## src/rtl/vga_sync_rx.sv

```systemverilog
// vga_sync_rx: recovers VGA raster timing from sampled hsync/vsync, locks to the nominal raster and emits x/y plus a qualified pixel stream.
// Optional VGA_RX_CHECKSUM_EN adds frame_sum, the per-frame sum of valid pixels.
module vga_sync_rx #(
    parameter logic [10:0] H_TOTAL     = 11'd800,
    parameter logic [9:0]  V_TOTAL     = 10'd525,
    parameter logic [10:0] H_OFFSET    = 11'd144,
    parameter logic [9:0]  V_OFFSET    = 10'd35,
    parameter logic [10:0] H_ACTIVE    = 11'd640,
    parameter logic [9:0]  V_ACTIVE    = 10'd480,
    parameter logic [3:0]  LOCK_FRAMES = 4'd2
) (
    input  logic        clk,
    input  logic        rst_n,
    input  logic        hsync,
    input  logic        vsync,
    input  logic [11:0] rgb_in,
    output logic [11:0] pixel,
    output logic [9:0]  x,
    output logic [9:0]  y,
    output logic        pixel_valid,
    output logic        frame_start,
    output logic        locked,
    output logic [10:0] line_len,
    output logic [9:0]  frame_lines
`ifdef VGA_RX_CHECKSUM_EN
    ,
    output logic [15:0] frame_sum
`endif
);
    localparam logic [1:0] SEARCH = 2'd0, ACQUIRE = 2'd1, LOCKED = 2'd2;
    localparam logic [10:0] H_LOSS = 11'(2 * H_TOTAL);
    logic [2:0] hs_sh, vs_sh;
    logic [11:0] rgb_d1, rgb_d2, rgb_d3;
    logic [10:0] h_cnt, len_now;
    logic [9:0] v_cnt, lines_now;
    logic [1:0] state, state_nxt;
    logic [3:0] good_cnt, good_nxt;
    logic vs_pend, bad, hs_fe, vs_fe, bnd, line_bad, frame_bad, frame_ok, in_win;
    // Sync flops idle high so the first low level after reset reads as a falling edge.
    always_ff @(posedge clk or negedge rst_n) begin
        if (!rst_n) begin
            hs_sh  <= 3'b111;
            vs_sh  <= 3'b111;
            rgb_d1 <= '0;
            rgb_d2 <= '0;
            rgb_d3 <= '0;
        end else begin
            hs_sh  <= {hs_sh[1:0], hsync};
            vs_sh  <= {vs_sh[1:0], vsync};
            rgb_d1 <= rgb_in;
            rgb_d2 <= rgb_d1;
            rgb_d3 <= rgb_d2;
        end
    end
    assign hs_fe     = hs_sh[2] & ~hs_sh[1];
    assign vs_fe     = vs_sh[2] & ~vs_sh[1];
    assign len_now   = h_cnt + 11'd1;
    assign lines_now = v_cnt + 10'd1;
    assign bnd       = hs_fe & (vs_pend | vs_fe);
    assign line_bad  = hs_fe & (len_now != H_TOTAL);
    assign frame_bad = bad | line_bad;
    assign frame_ok  = !frame_bad && lines_now == V_TOTAL;
    assign in_win    = h_cnt >= H_OFFSET && h_cnt < H_OFFSET + H_ACTIVE &&
                       v_cnt >= V_OFFSET && v_cnt < V_OFFSET + V_ACTIVE;
    assign locked    = state == LOCKED;
    always_comb begin
        state_nxt = state;
        good_nxt  = good_cnt;
        if (state == SEARCH) begin
            if (bnd) begin
                state_nxt = ACQUIRE;
                good_nxt  = '0;
            end
        end else if (state == ACQUIRE) begin
            if (bnd) begin
                good_nxt  = frame_ok ? good_cnt + 4'd1 : 4'd0;
                state_nxt = frame_ok && good_cnt + 4'd1 >= LOCK_FRAMES ? LOCKED : ACQUIRE;
            end
        end else if (line_bad || (bnd && lines_now != V_TOTAL) || h_cnt >= H_LOSS) begin
            state_nxt = SEARCH;
        end
    end
    always_ff @(posedge clk or negedge rst_n) begin
        if (!rst_n) begin
            h_cnt       <= '0;
            v_cnt       <= '0;
            vs_pend     <= 1'b0;
            bad         <= 1'b0;
            state       <= SEARCH;
            good_cnt    <= '0;
            line_len    <= '0;
            frame_lines <= '0;
            frame_start <= 1'b0;
            pixel_valid <= 1'b0;
            x           <= '0;
            y           <= '0;
            pixel       <= '0;
        end else begin
            h_cnt       <= hs_fe ? 11'd0 : (&h_cnt ? h_cnt : len_now);
            line_len    <= hs_fe ? len_now : line_len;
            v_cnt       <= bnd ? 10'd0 : (hs_fe ? lines_now : v_cnt);
            frame_lines <= bnd ? lines_now : frame_lines;
            vs_pend     <= bnd ? 1'b0 : (vs_pend | vs_fe);
            bad         <= bnd ? 1'b0 : frame_bad;
            state       <= state_nxt;
            good_cnt    <= good_nxt;
            frame_start <= bnd;
            pixel_valid <= state_nxt == LOCKED && in_win;
            x           <= in_win ? 10'(h_cnt - H_OFFSET) : 10'd0;
            y           <= in_win ? v_cnt - V_OFFSET : 10'd0;
            pixel       <= rgb_d3;
        end
    end
`ifdef VGA_RX_CHECKSUM_EN
    logic [15:0] acc;
    always_ff @(posedge clk or negedge rst_n) begin
        if (!rst_n) begin
            acc       <= '0;
            frame_sum <= '0;
        end else begin
            acc       <= bnd ? 16'd0 : (pixel_valid ? acc + {4'd0, pixel} : acc);
            frame_sum <= bnd ? acc : frame_sum;
        end
    end
`endif
endmodule

```

## config.mk

```make
export PLATFORM = ihp-sg13g2
export DESIGN_NAME = vga_sync_rx
export DESIGN_NICKNAME = d
export VERILOG_FILES = /design/src/rtl/vga_sync_rx.sv
export SDC_FILE = /design/constraint.sdc
export NUM_CORES = 1
export LEC_CHECK = 0
export BUFFER_PORTS_ARGS = -buffer_cell sg13g2_buf_2
export CORE_MARGIN = 20
export CORE_UTILIZATION = 50
export DETAILED_ROUTE_END_ITERATION = 10
export GPL_TIMING_DRIVEN = 0
export PLACE_DENSITY_LB_ADDON = 0.3
export SYNTH_ARGS = -nofsm -noshare
export SYNTH_HDL_FRONTEND = slang
export SYNTH_SLANG_ARGS = --single-unit
```

## constraint.sdc

```tcl
create_clock -name clk -period 1.9 [get_ports clk]
set_clock_uncertainty 0.15 [all_clocks]
set_input_delay 0.38 -clock clk [delete_from_list [all_inputs] [get_ports clk]]
set_output_delay 0.38 -clock clk [all_outputs]
set_load 0.01 [all_outputs]
```

---- Word-level counts from Yosys, hierarchy flattened ----
Index checks and enable logic that the tools add are counted.
word-level totals
  word-level logic and storage cells ...... 80
  input port bits ......................... 16
  output and inout port bits .............. 56
  bits in registers ....................... 126
cells by class
  eq/ne operators ......................... 9
  add/subtract/negate cells ............... 5
  multiplexer cells ....................... 19
  $lt $le $gt $ge ......................... 6
  bitwise logic cells ..................... 8
  reduce and logical (&&, ||, !) cells .... 15
operators with widths
  cell                                                                                  count
  10-bit 2-to-1 mux                                                                     4
  11-bit 2-to-1 mux                                                                     2
  4-bit 2-to-1 mux                                                                      5
  2-bit 2-to-1 mux                                                                      6
  11-bit by 1-bit adder with 11-bit output, second input constant                       1
  11-bit greater-or-equal comparator, second input constant                             1
  11-bit by 8-bit greater-or-equal comparator with 1-bit output, second input constant  1
  11-bit by 10-bit < comparator with 1-bit output, second input constant                1
  11-bit by 10-bit inequality test with 1-bit output, second input constant             1
  11-bit AND reduction                                                                  1
  10-bit by 1-bit adder with 10-bit output, second input constant                       1
  10-bit equality test, second input constant                                           1
  10-bit by 6-bit greater-or-equal comparator with 1-bit output, second input constant  1
  10-bit < comparator, second input constant                                            1
  10-bit inequality test, second input constant                                         1
  10-bit by 6-bit subtractor with 10-bit output, second input constant                  1
  10-bit by 8-bit subtractor with 10-bit output, second input constant                  1
  1-bit logical AND                                                                     7
  2-bit inequality test, second input constant                                          3
  4-bit by 1-bit adder with 4-bit output, second input constant                         1
  1-bit bitwise AND                                                                     4
  2-bit equality test, second input constant                                            2
  4-bit by 2-bit greater-or-equal comparator with 1-bit output, second input constant   1
  2-bit nonzero test                                                                    2
  other kinds (8)                                                                       12

---- Longest topological paths before layout ----
Gate-level depths: netlist of the first run.
  word-level depth ........................ 13
  gate-level depth with buffers ........... 9
  depth with buffers taken out ............ 6

---- Worst setup path after synthesis of the first run ----
OpenSTA, ideal clock, no wires.
  path type ............................... reg2reg
  from .................................... register v_cnt[3]
  to ...................................... register v_cnt[9]
  period minus slack after synthesis ...... 1.390 ns
  library setup time ...................... 0.119 ns
  arrival time ............................ 1.121 ns
  cell stages (with the launch flop) ...... 8
  buffers on the path ..................... 2
  path slack .............................. 0.510 ns
  data required time ...................... 1.631 ns
  cells stage by stage .................... dfrbpq_1 and4_1 buf_2 and4_1 buf_2 nand3_1 a21o_1 a21o_1
between the ends
  word-level cells in the longest chain between the ends .. 3
RTL lines
  item                                      line  text
  start: declaration                        35    logic [9:0] v_cnt, lines_now;
  start signal: assignment                  101   v_cnt <= bnd ? 10'd0 : (hs_fe ? lines_now : v_cnt);
  10-bit by 1-bit adder with 10-bit output  58    assign lines_now = v_cnt + 10'd1;
  10-bit 2-to-1 mux (2 in series)           101
No other way between the ends. The select of a mux whose other input is x is not followed.
A chain may end at the register's enable or synchronous reset.

---- Final worst setup path of the first run ----
  from .................................... register v_cnt[0]
  to ...................................... register x[6]
between the ends
  word-level cells in the longest chain between the ends .. 4
  elaborated cells on any way between the ends .. 5
  classes of those cells .................. 2 x order compare; 1 x mux; 2 x reduce/logical
RTL lines
  item                                                           line  text
  10-bit by 6-bit greater-or-equal comparator with 1-bit output  64    v_cnt >= V_OFFSET && v_cnt < V_OFFSET + V_ACTIVE;
  1-bit logical AND                                              63    assign in_win = h_cnt >= H_OFFSET && h_cnt < H_OFFSET + H_ACTIVE &&
  1-bit logical AND *                                            64
  10-bit 2-to-1 mux *                                            109   x <= in_win ? 10'(h_cnt - H_OFFSET) : 10'd0;
  end signal: assignment                                         109
  end: declaration                                               18    output logic [9:0] x,
Mark *: on every way between the ends. The rest lies on a longest branch, timed or not.

==> results of run 1 <==
[logic make-up after synthesis]
logic type / after synthesis
flip-flops: 125
multiplexers: 3
other: 1
buffers and inverters: 41
AO/OA/AOI/OAI: 72
AND/OR/NAND/NOR: 128
XOR/XNOR: 25
[metrics by stage]
stage | cell area (sq um) | total power (uW) | utilization, % | hold slack, ns | setup TNS (ns)
floorplan | 8676 | 3930 | - | 0.03358 | 0
global placement | 9312 | 4062 | 55.09 | 0.03363 | -36.68
detailed placement | 9587 | 4083 | 56.72 | 0.03422 | 0
CTS | 10690 | 6094 | 63.25 | 0.03714 | 0
global route | 10700 | 6260 | 63.32 | 0.04005 | 0
finish | 10700 | 6050 | 63.32 | 0.04108 | 0
[cells in the final DEF (no fill, tap or decap), drive strengths merged]
master,instances
a221oi,4
a21oi,10
dfrbpq,125
mux2,3
a21o,9
nor2,22
nor3,10
or4,3
nor2b,7
nand3,7
inv,19
or2,2
xor2,8
o21ai,48
nor4,5
and4,4
xnor2,17
a22oi,1
nand2b,7
nand2,48
and2,7
nand4,4
dlygate4sd3,14
buf,182
tielo,1
and3,1
or3,1
[synthesized netlist by cell type, drive strengths merged (4+ instances only)]
master	n
nor2b	7
xor2	8
nor3	10
dfrbpq	125
nor4	5
nand4	4
o21ai	48
a21o	9
and2	7
a221oi	4
nor2	22
xnor2	17
a21oi	10
nand2b	7
inv	16
buf	25
nand2	48
and4	4
nand3	7
[cell type report]
| cell class | instances | share of cell area [%] |
|---|---|---|
| multi-input cells | 228 | 20.87 |
| tie cells | 1 | 0.06781 |
| clock inverters | 3 | 0.1526 |
| inverters | 16 | 0.8137 |
| clock buffers | 49 | 8.001 |
| flip-flops and latches | 125 | 57.21 |
| plain buffers | 25 | 2.204 |
| repair buffers | 122 | 10.68 |
[flip-flops by register name, indices dropped and copies added, names as in the netlist, 2 cells and up]
signal	flops
rgb_d3	12
good_cnt	4
frame_lines	10
vs_sh	3
v_cnt	10
pixel	12
line_len	11
state	2
y	9
hs_sh	3
h_cnt	11
rgb_d1	12
rgb_d2	12
x	10
[per-layer routing]
layer	routed length, um	vias to the layer above	GRT usage (%)
Metal4	433	0	0
Metal2	8105	1494	18.11
Metal5	0	-	0
Metal1	-	1762	-
Metal3	5875	84	10.05
[worst max-delay path, stage by stage, from the launching register on]
cell      delay [ns]
dfrbpq_1        0.18
buf_8           0.08
buf_2           0.11
and2_1          0.09
buf_2           0.11
or4_1           0.16
buf_2           0.12
mux2_1          0.14
o21ai_1         0.14
buf_2           0.14
buf_2           0.14
a21oi_1         0.08
[report_power, final]
group	total, uW	switching (uW)	internal, uW
logic	312	173	138
clock network	1990	734	1250
registers	3750	46.7	3710
total	6050	954	5090
[worst max path at each step]
stage | start | endpoint | cells past startpoint
CTS | v_cnt[0] | x[6] | 11
floorplan | v_cnt[3] | v_cnt[9] | 7
global route | v_cnt[0] | x[6] | 11
global placement | rst_n | line_len[2] | 1
finish | v_cnt[0] | x[6] | 11
detailed placement | v_cnt[0] | x[6] | 11
[timing repair]
item                       CTS  global route
hold buffers                14             0
pin swaps                    0             0
gates resized for setup      1             2
hold endpoints to repair    14             0
setup endpoints to repair    1            15
setup buffers                0             0
==> qor.yml, run 1 <==
rsz0062_at_grt: "no"
p_per_area_nw_per_um2: 565.2
ys_seq_area_share_pct: 70.58
ys_warn_count: 1
ctsRootBufferMaster: "buf_4"
clock_path_buffers: 3
grt-ovfl-total: 0
taps: 0
initial_core_util_pct: 51.33
synthXorXnorAreaFrac_pct: 4.182
slew_violations: 0
setup_viol: 0
grt_max_degree: 17
cap_viol_max_count: 0
core_sq_um: 16900
avgSynthCellArea_sq_um: 21.97
rr_endpoint: "x[6]"
antenna_found_initial: 0
port_buffers: 70
placed_cells: 503
reg2reg_depth: 11
r2r-start: "v_cnt[0]"
hold_violations: 0
cts_tree: "done"
muxShareOfSynthArea_pct: 0.6274
drtPass1Iterations: 4
post-place-ws_ns: 0.005559
cts_sinks: 125
final_layout_size_suffix_gt1_share_pct: 23.37
die-height_um: 171.7
grt_pass1_wl_um: 22470
start_kind: "register"
yosysTopAreaCell: "dfrbpq_1"
synth_compound_area_share_pct: 8.176
violations: "max-fanout violations"
nets: 584
htree_levels: 5
ys_seq_elements: 125
clk_latency_ns: 0.42
status: "finished, violations left"
hold_path.class: "register to register"
instances_no_fill: 569
cts_buffers: 49
die-width_um: 171.7
areaGrowthSynthToFinish_pct: 23.36
syn_inst: 395
critical_path_peak_fanout: 8
synth_comb_area_leader: "simple AND/OR/NAND/NOR gates"
num_antenna_cells: 0
synthSimpleGateAreaFrac_pct: 12.63
drc: 0
crit_arrival_ns: 1.91
crit_type: "register to register"
period_needed_ns: 1.773
peakVddDrop_mv: 4.432
io_pins: 72
synth_ff_type: "dfrbpq_1"
synth.net_count: 411
drv_fanout: 1
cp-end-kind: "register"
clk_pin_slew_worst_paths_ns: 0.04
fmax_mhz: 563.9
holdPathEnd: "rgb_d2[7]"
yosys-top-cells-area: "dfrbpq_1 (71%), o21ai_1 (5.0%), nand2_1 (4.0%)"
drt_wl_total_um: 14410
leakage_uw: 0.4635
netlist-cell-type-count: 29
die_area_sq_um: 29490
wire_per_inst_um: 25.33
globalplace.congestion: 0.4833
drtAntennaViolNets: 0
whs_path_depth: 0
worstMarginPinSlew_ns: 0.2677
slew_headroom_pct: 89.32
dp_hpwl_um: 10240
num_rows: 34
syn_area_sq_um: 8676
r2r_slack_ns: 0.13
setup_ws_ns: 0.1265
multi_input_area_sq_um: 2234
ff_latch_area_sq_um: 6124
drtIter0Drc: 158
synth_top_area_share_pct: 70.58
grt_use_total_pct: 6.803
grt_pass1_vias: 3497
fill_cells: 804
fin_crit_sh_pct: 93.34
vias: 3340
crit_required_ns: 2.03
hp-start: "rgb_d1[7]"
viasPerCell: 5.870
No activity file was read; power rests on OpenSTA's default activity.
==> run 2: changes to the inputs <==
--- a/config.mk
+++ b/config.mk
@@ -11,6 +11,7 @@
 export DETAILED_ROUTE_END_ITERATION = 10
 export GPL_TIMING_DRIVEN = 0
 export PLACE_DENSITY_LB_ADDON = 0.3
+export SETUP_SLACK_MARGIN = 0.4
 export SYNTH_ARGS = -nofsm -noshare
 export SYNTH_HDL_FRONTEND = slang
 export SYNTH_SLANG_ARGS = --single-unit
==> qor.yml, run 2 (same netlist as run 1, synthesis figures left out) <==
crit_top_cell: "buf_8"  # was buf_2
grtUsagemetal4_pct: 0  # unchanged
cts_tree: "done"  # unchanged
initial_core_util_pct: 51.33  # unchanged
crit_family: "buffers and inverters"  # unchanged
die-height_um: 171.7  # unchanged
nets: 607  # was 584
htree_levels: 5  # unchanged
path_buf_inv: 6  # unchanged
die_area_sq_um: 29490  # unchanged
clk_latency_ns: 0.42  # about the same
core_sq_um: 16900  # unchanged
die-width_um: 171.7  # unchanged
drtIter0Drc: 154  # was 158
use_metal2_pct: 18.80  # was 18.11%
post-place-ws_ns: 0.005559  # unchanged
critical-path-max-stage-delay_ns: 0.18  # about the same
fmax_mhz: 631.3  # was 563.9 MHz
status: "finished, violations left"  # unchanged
drtAntennaViolNets: 0  # unchanged
peakVddDrop_mv: 4.422  # was 4.432 mV
globalplace.congestion: 0.4833  # unchanged
grt.busiest_layer: "Metal2"  # unchanged
grt_pass1_vias: 3568  # was 3497
crit_type: "register to register"  # unchanged
final_common_cell: "dfrbpq_1"  # unchanged
fill_cells: 764  # was 804
grt_pass1_wl_um: 23220  # was 22470 um
placed_cells: 503  # unchanged
slowest_stage: "dfrbpq_1"  # unchanged
setup_ws_ns: 0.3160  # was 0.1265 ns
taps: 0  # unchanged
cp-end-kind: "register"  # unchanged
setup_viol: 0  # unchanged
start_kind: "register"  # unchanged
placed_area_sq_um: 9587  # unchanged
dp_hpwl_um: 10240  # unchanged
crit_arrival_ns: 1.72  # was 1.91 ns
port_buffers: 70  # unchanged
drtPass1Iterations: 4  # unchanged
final_cell_mix: "dfrbpq_1 (122), buf_2 (84), buf_1 (57)"  # was dfrbpq_1 (125), buf_2 (80), buf_1 (50)
holdWs_ns: 0.04077  # was 0.04108 ns
antenna_found_initial: 0  # unchanged
critical_path_peak_fanout: 8  # unchanged
vias: 3459  # was 3340
cts_sinks: 125  # unchanged
crit_required_ns: 2.04  # was 2.03 ns
grt_max_degree: 17  # unchanged
violations: "max-fanout violations"  # unchanged
final_layout_size_suffix_gt1_share_pct: 30.41  # was 23.37%
worstMarginPinSlew_ns: 0.2841  # was 0.2677 ns
hold_violations: 0  # unchanged
final_cell_area_sq_um: 11210  # was 10700 sq um
ctsRootBufferMaster: "buf_4"  # unchanged
io_pins: 72  # unchanged
viasPerCell: 5.843  # was 5.870
num_rows: 34  # unchanged
drv_fanout: 1  # unchanged
clk_pin_slew_worst_paths_ns: 0.04  # about the same
hold_path.class: "register to register"  # unchanged
wire_per_inst_um: 25.59  # was 25.33 um
instances_no_fill: 592  # was 569
grt-ovfl-total: 0  # unchanged
drt_wl_total_um: 15150  # was 14410 um
leakage_uw: 0.4446  # was 0.4635 uW
clock_path_buffers: 3  # unchanged
use_metal3_pct: 10.28  # was 10.05%
fin_crit_sh_pct: 83.37  # was 93.34%
p_per_area_nw_per_um2: 544.5  # was 565.2 nW/um^2
p_total_uw: 6103  # was 6050 uW
slew_violations: 0  # unchanged
num_antenna_cells: 0  # unchanged
slew_headroom_pct: 88.67  # was 89.32%
rsz0062_at_grt: "yes"  # was no
areaGrowthSynthToFinish_pct: 29.17  # was 23.36%
period_needed_ns: 1.584  # was 1.773 ns
cts_buffers: 49  # unchanged
cap_viol_max_count: 0  # unchanged
drc: 0  # unchanged
path_cells: "buf_8 > buf_16 > and2_1 > buf_8 > or4_1 > buf_8 > mux2_1 > o21ai_1 > buf_2 > buf_8 > a21oi_2"  # was buf_8 > buf_2 > and2_1 > buf_2 > or4_1 > buf_2 > mux2_1 > o21ai_1 > buf_2 > buf_2 > a21oi_1
grt_use_total_pct: 7.018  # was 6.803%
-- run 2: power breakdown --
group          internal, uW  switching (uW)  total [uW]
clock network          1250             733        1990
registers              3710            47.5        3760
logic                   171             191         362
total                  5130             972        6100
-- run 2: repair_timing --
item | CTS | global route
endpoints found under the setup margin | 41 | 54
pin swaps | 11 | 18
hold buffers | 14 | 0
gates resized for setup | 42 | 27
endpoints found under the hold margin | 14 | 0
setup buffers | 17 | 6
-- run 2: worst paths after layout --
path	start	to	slack (ns)	depth (start not counted)
setup / recovery	v_cnt[0]	x[6]	0.32	11
hold reg to reg	rgb_d1[7]	rgb_d2[7]	0.04	0
min in group asynchronous	rst_n	y[3]	0.15	2
setup reg to reg	v_cnt[0]	x[6]	0.32	11
hold / removal	rgb_d1[7]	rgb_d2[7]	0.04	0
max in group asynchronous	rst_n	rgb_d3[9]	0.73	5
-- run 2: metrics by stage --
step	setup TNS, ns	utilization [%]
final	0	66.31
after floorplan	0	-
after global routing	0	66.31
after global placement	-36.68	55.09
after detailed placement	0	56.72
after CTS	0	65.44
-- run 2: layout make-up --
type	instances	area, sq um	area share (%)
sequential	125	6129	54.69
multi-input combinational	228	2368	21.13
timing repair buffer	145	1446	12.90
clock buffer	49	856.4	7.641
buffer	25	297.6	2.655
inverter	16	87.09	0.7771
clock inverter	3	16.33	0.1457
tie	1	7.258	0.06476
-- run 2: worst register-to-register path: cells and delay by family, from the launching register on --
kind,cells,stage delay [ns]
muxes,1,0.12
buffers and inverters,6,0.56
DFF,1,0.18
AOI/OAI and AO/OA,2,0.20
and+or+nand+nor,2,0.25
-- run 2: layer usage --
layer   vias to the layer above  routed length (um)
Metal5                        -                   0
Metal4                        0                 453
Metal3                      100                6094
Metal2                     1542                8600
Metal1                     1817                   -
==> run 3: changes to the inputs <==
==> constraint.sdc (replaced) <==
create_clock -name clk -period 1.65 [get_ports clk]
set_clock_uncertainty 0.15 [all_clocks]
set_input_delay 0.33 -clock clk [delete_from_list [all_inputs] [get_ports clk]]
set_output_delay 0.33 -clock clk [all_outputs]
set_load 0.01 [all_outputs]
==> qor.yml, run 3 (same netlist as run 1, synthesis figures left out) <==
status: "finished, violations left"  # unchanged
violations: "max-fanout violations"  # unchanged
clk_pin_slew_worst_paths_ns: 0.04  # about the same
grt_pass1_wl_um: 24210  # was 23220 um
cp-end-kind: "register"  # unchanged
cap_viol_max_count: 0  # unchanged
wire_per_inst_um: 25.82  # was 25.59 um
hold_path.class: "register to register"  # unchanged
clock_path_buffers: 3  # unchanged
instances_no_fill: 604  # was 592
r2r_slack_ns: 0.08  # was 0.32 ns
initial_core_util_pct: 51.33  # unchanged
r2r-start: "v_cnt[0]"  # unchanged
cts_tree: "done"  # unchanged
rsz0062_at_grt: "yes"  # unchanged
grt-ovfl-total: 0  # unchanged
p_per_area_nw_per_um2: 616.3  # was 544.5 nW/um^2
critical_path_peak_fanout: 8  # unchanged
critical-path-max-stage-delay_ns: 0.19  # was 0.18 ns
holdPathEnd: "rgb_d3[0]"  # was rgb_d2[7]
dp_hpwl_um: 10380  # was 10240 um
drtAntennaViolNets: 0  # unchanged
drt_wl_total_um: 15590  # was 15150 um
crit_top_cell: "buf_8"  # unchanged
start_kind: "register"  # unchanged
die_area_sq_um: 29490  # unchanged
final_layout_size_suffix_gt1_share_pct: 32.78  # was 30.41%
placed_cells: 503  # unchanged
nets: 616  # was 607
drtIter0Drc: 205  # was 154
drv_fanout: 1  # unchanged
core_sq_um: 16900  # unchanged
worstMarginPinSlew_ns: 0.2477  # was 0.2841 ns
io_pins: 72  # unchanged
vias: 3444  # was 3459
taps: 0  # unchanged
viasPerCell: 5.702  # was 5.843
reg2reg_depth: 11  # unchanged
num_antenna_cells: 0  # unchanged
leakage_uw: 0.4297  # was 0.4446 uW
areaGrowthSynthToFinish_pct: 33.00  # was 29.17%
grt_use_total_pct: 7.301  # was 7.018%
ctsRootBufferMaster: "buf_4"  # unchanged
crit_type: "register to register"  # unchanged
antenna_found_initial: 0  # unchanged
crit_required_ns: 1.78  # was 2.04 ns
final_common_cell: "dfrbpq_1"  # unchanged
port_buffers: 70  # unchanged
period_needed_ns: 1.571  # was 1.584 ns
fmax_mhz: 636.4  # was 631.3 MHz
path_buf_inv: 6  # unchanged
crit_family: "buffers and inverters"  # unchanged
grt_pass1_vias: 3562  # was 3568
slew_violations: 0  # unchanged
slowest_stage: "dfrbpq_1"  # unchanged
clk_latency_ns: 0.42  # about the same
hold_violations: 0  # unchanged
num_rows: 34  # unchanged
cts_sinks: 125  # unchanged
fin_crit_sh_pct: 95.23  # was 83.37%
drc: 0  # unchanged
slew_headroom_pct: 90.12  # was 88.67%
cts_buffers: 49  # unchanged
final_cell_mix: "dfrbpq_1 (118), buf_2 (84), buf_1 (54)"  # was dfrbpq_1 (122), buf_2 (84), buf_1 (57)
die-width_um: 171.7  # unchanged
fill_cells: 765  # was 764
path_cells: "buf_8 > buf_16 > and2_1 > buf_8 > or4_1 > buf_8 > mux2_1 > o21ai_1 > buf_2 > buf_8 > nor3_2"  # was buf_8 > buf_16 > and2_1 > buf_8 > or4_1 > buf_8 > mux2_1 > o21ai_1 > buf_2 > buf_8 > a21oi_2
setup_ws_ns: 0.07875  # was 0.3160 ns
fin_util_pct: 68.27  # was 66.31%
drtPass1Iterations: 4  # unchanged
worstSetupStartpoint: "v_cnt[0]"  # unchanged
hp-start: "rgb_d2[0]"  # was rgb_d1[7]
globalplace.congestion: 0.4913  # was 0.4833
peakVddDrop_mv: 14.10  # was 4.422 mV
htree_levels: 5  # unchanged
post-place-ws_ns: -0.1929  # was 0.005559 ns
setup_viol: 0  # unchanged
crit_arrival_ns: 1.71  # was 1.72 ns
die-height_um: 171.7  # unchanged
whs_path_depth: 0  # unchanged
grt_max_degree: 17  # unchanged
rr_endpoint: "x[7]"  # was x[6]
## run 3: cell types whose count changed in the layout (fill, tap and decap cells not counted), sizes merged
cell  change
buf      +12
## run 3: per-layer routing
metal	vias to the layer above	wire length, um	part of all wire, %	track usage [%]
Metal4	0	498	3.2	0
Metal5	-	0	0	0
Metal2	1533	8878	57	19.62
Metal3	74	6217	40	10.64
Metal1	1837	-	-	-
## run 3: repair_timing
item | in CTS | in global routing
pin swaps | 17 | 22
gates resized for setup | 71 | 25
hold endpoints to repair | 14 | 0
endpoints found under the setup margin | 62 | 62
setup buffers | 25 | 7
hold buffers | 14 | 0
## run 3: metrics by stage
step                hold slack (ns)  power (uW)  instance area [sq um]  setup TNS [ns]
floorplan                   0.03358        4538                   8729               0
global placement            0.03366        4689                   9364          -61.94
detailed placement          0.03422        4716                   9640          -2.318
CTS                         0.03951        7111                  11330               0
global route                0.04267        7352                  11540               0
finish                      0.04204        7112                  11540               0
## run 3: area by class of cell
class | instances | area [sq um] | share of cell area [%]
multi-input cells | 228 | 2357 | 20.42
flip-flops and latches | 125 | 6136 | 53.18
clock inverters | 3 | 16.33 | 0.1415
repair buffers | 154 | 1711 | 14.83
clock buffers | 52 | 878.2 | 7.610
inverters | 16 | 87.09 | 0.7547
tie cells | 1 | 7.258 | 0.06289
plain buffers | 25 | 346.6 | 3.003
## run 3: worst max-delay path by stage
stage / endpoint / slack, ns / cells past startpoint
4_1_cts: x[7] / 0.11 / 11
2_1_floorplan: v_cnt[9] / 0.28 / 8
6_report: x[7] / 0.08 / 11
5_1_grt: y[2] / 0.007 / 11
3_3_place_gp: line_len[3] / -0.53 / 1
3_5_place_dp: x[7] / -0.19 / 11
## run 3: report_power, final
part | internal (uW) | switching (uW)
Clock | 1460 | 861
Sequential | 4270 | 47.4
Combinational | 228 | 241
## run 3: worst register-to-register path, stage delays in order (launching register included)
cell	delay (ns)
dfrbpq_1	0.19
buf_8	0.08
buf_16	0.07
and2_1	0.08
buf_8	0.08
or4_1	0.17
buf_8	0.09
mux2_1	0.14
o21ai_1	0.10
buf_2	0.12
buf_8	0.09
nor3_2	0.08
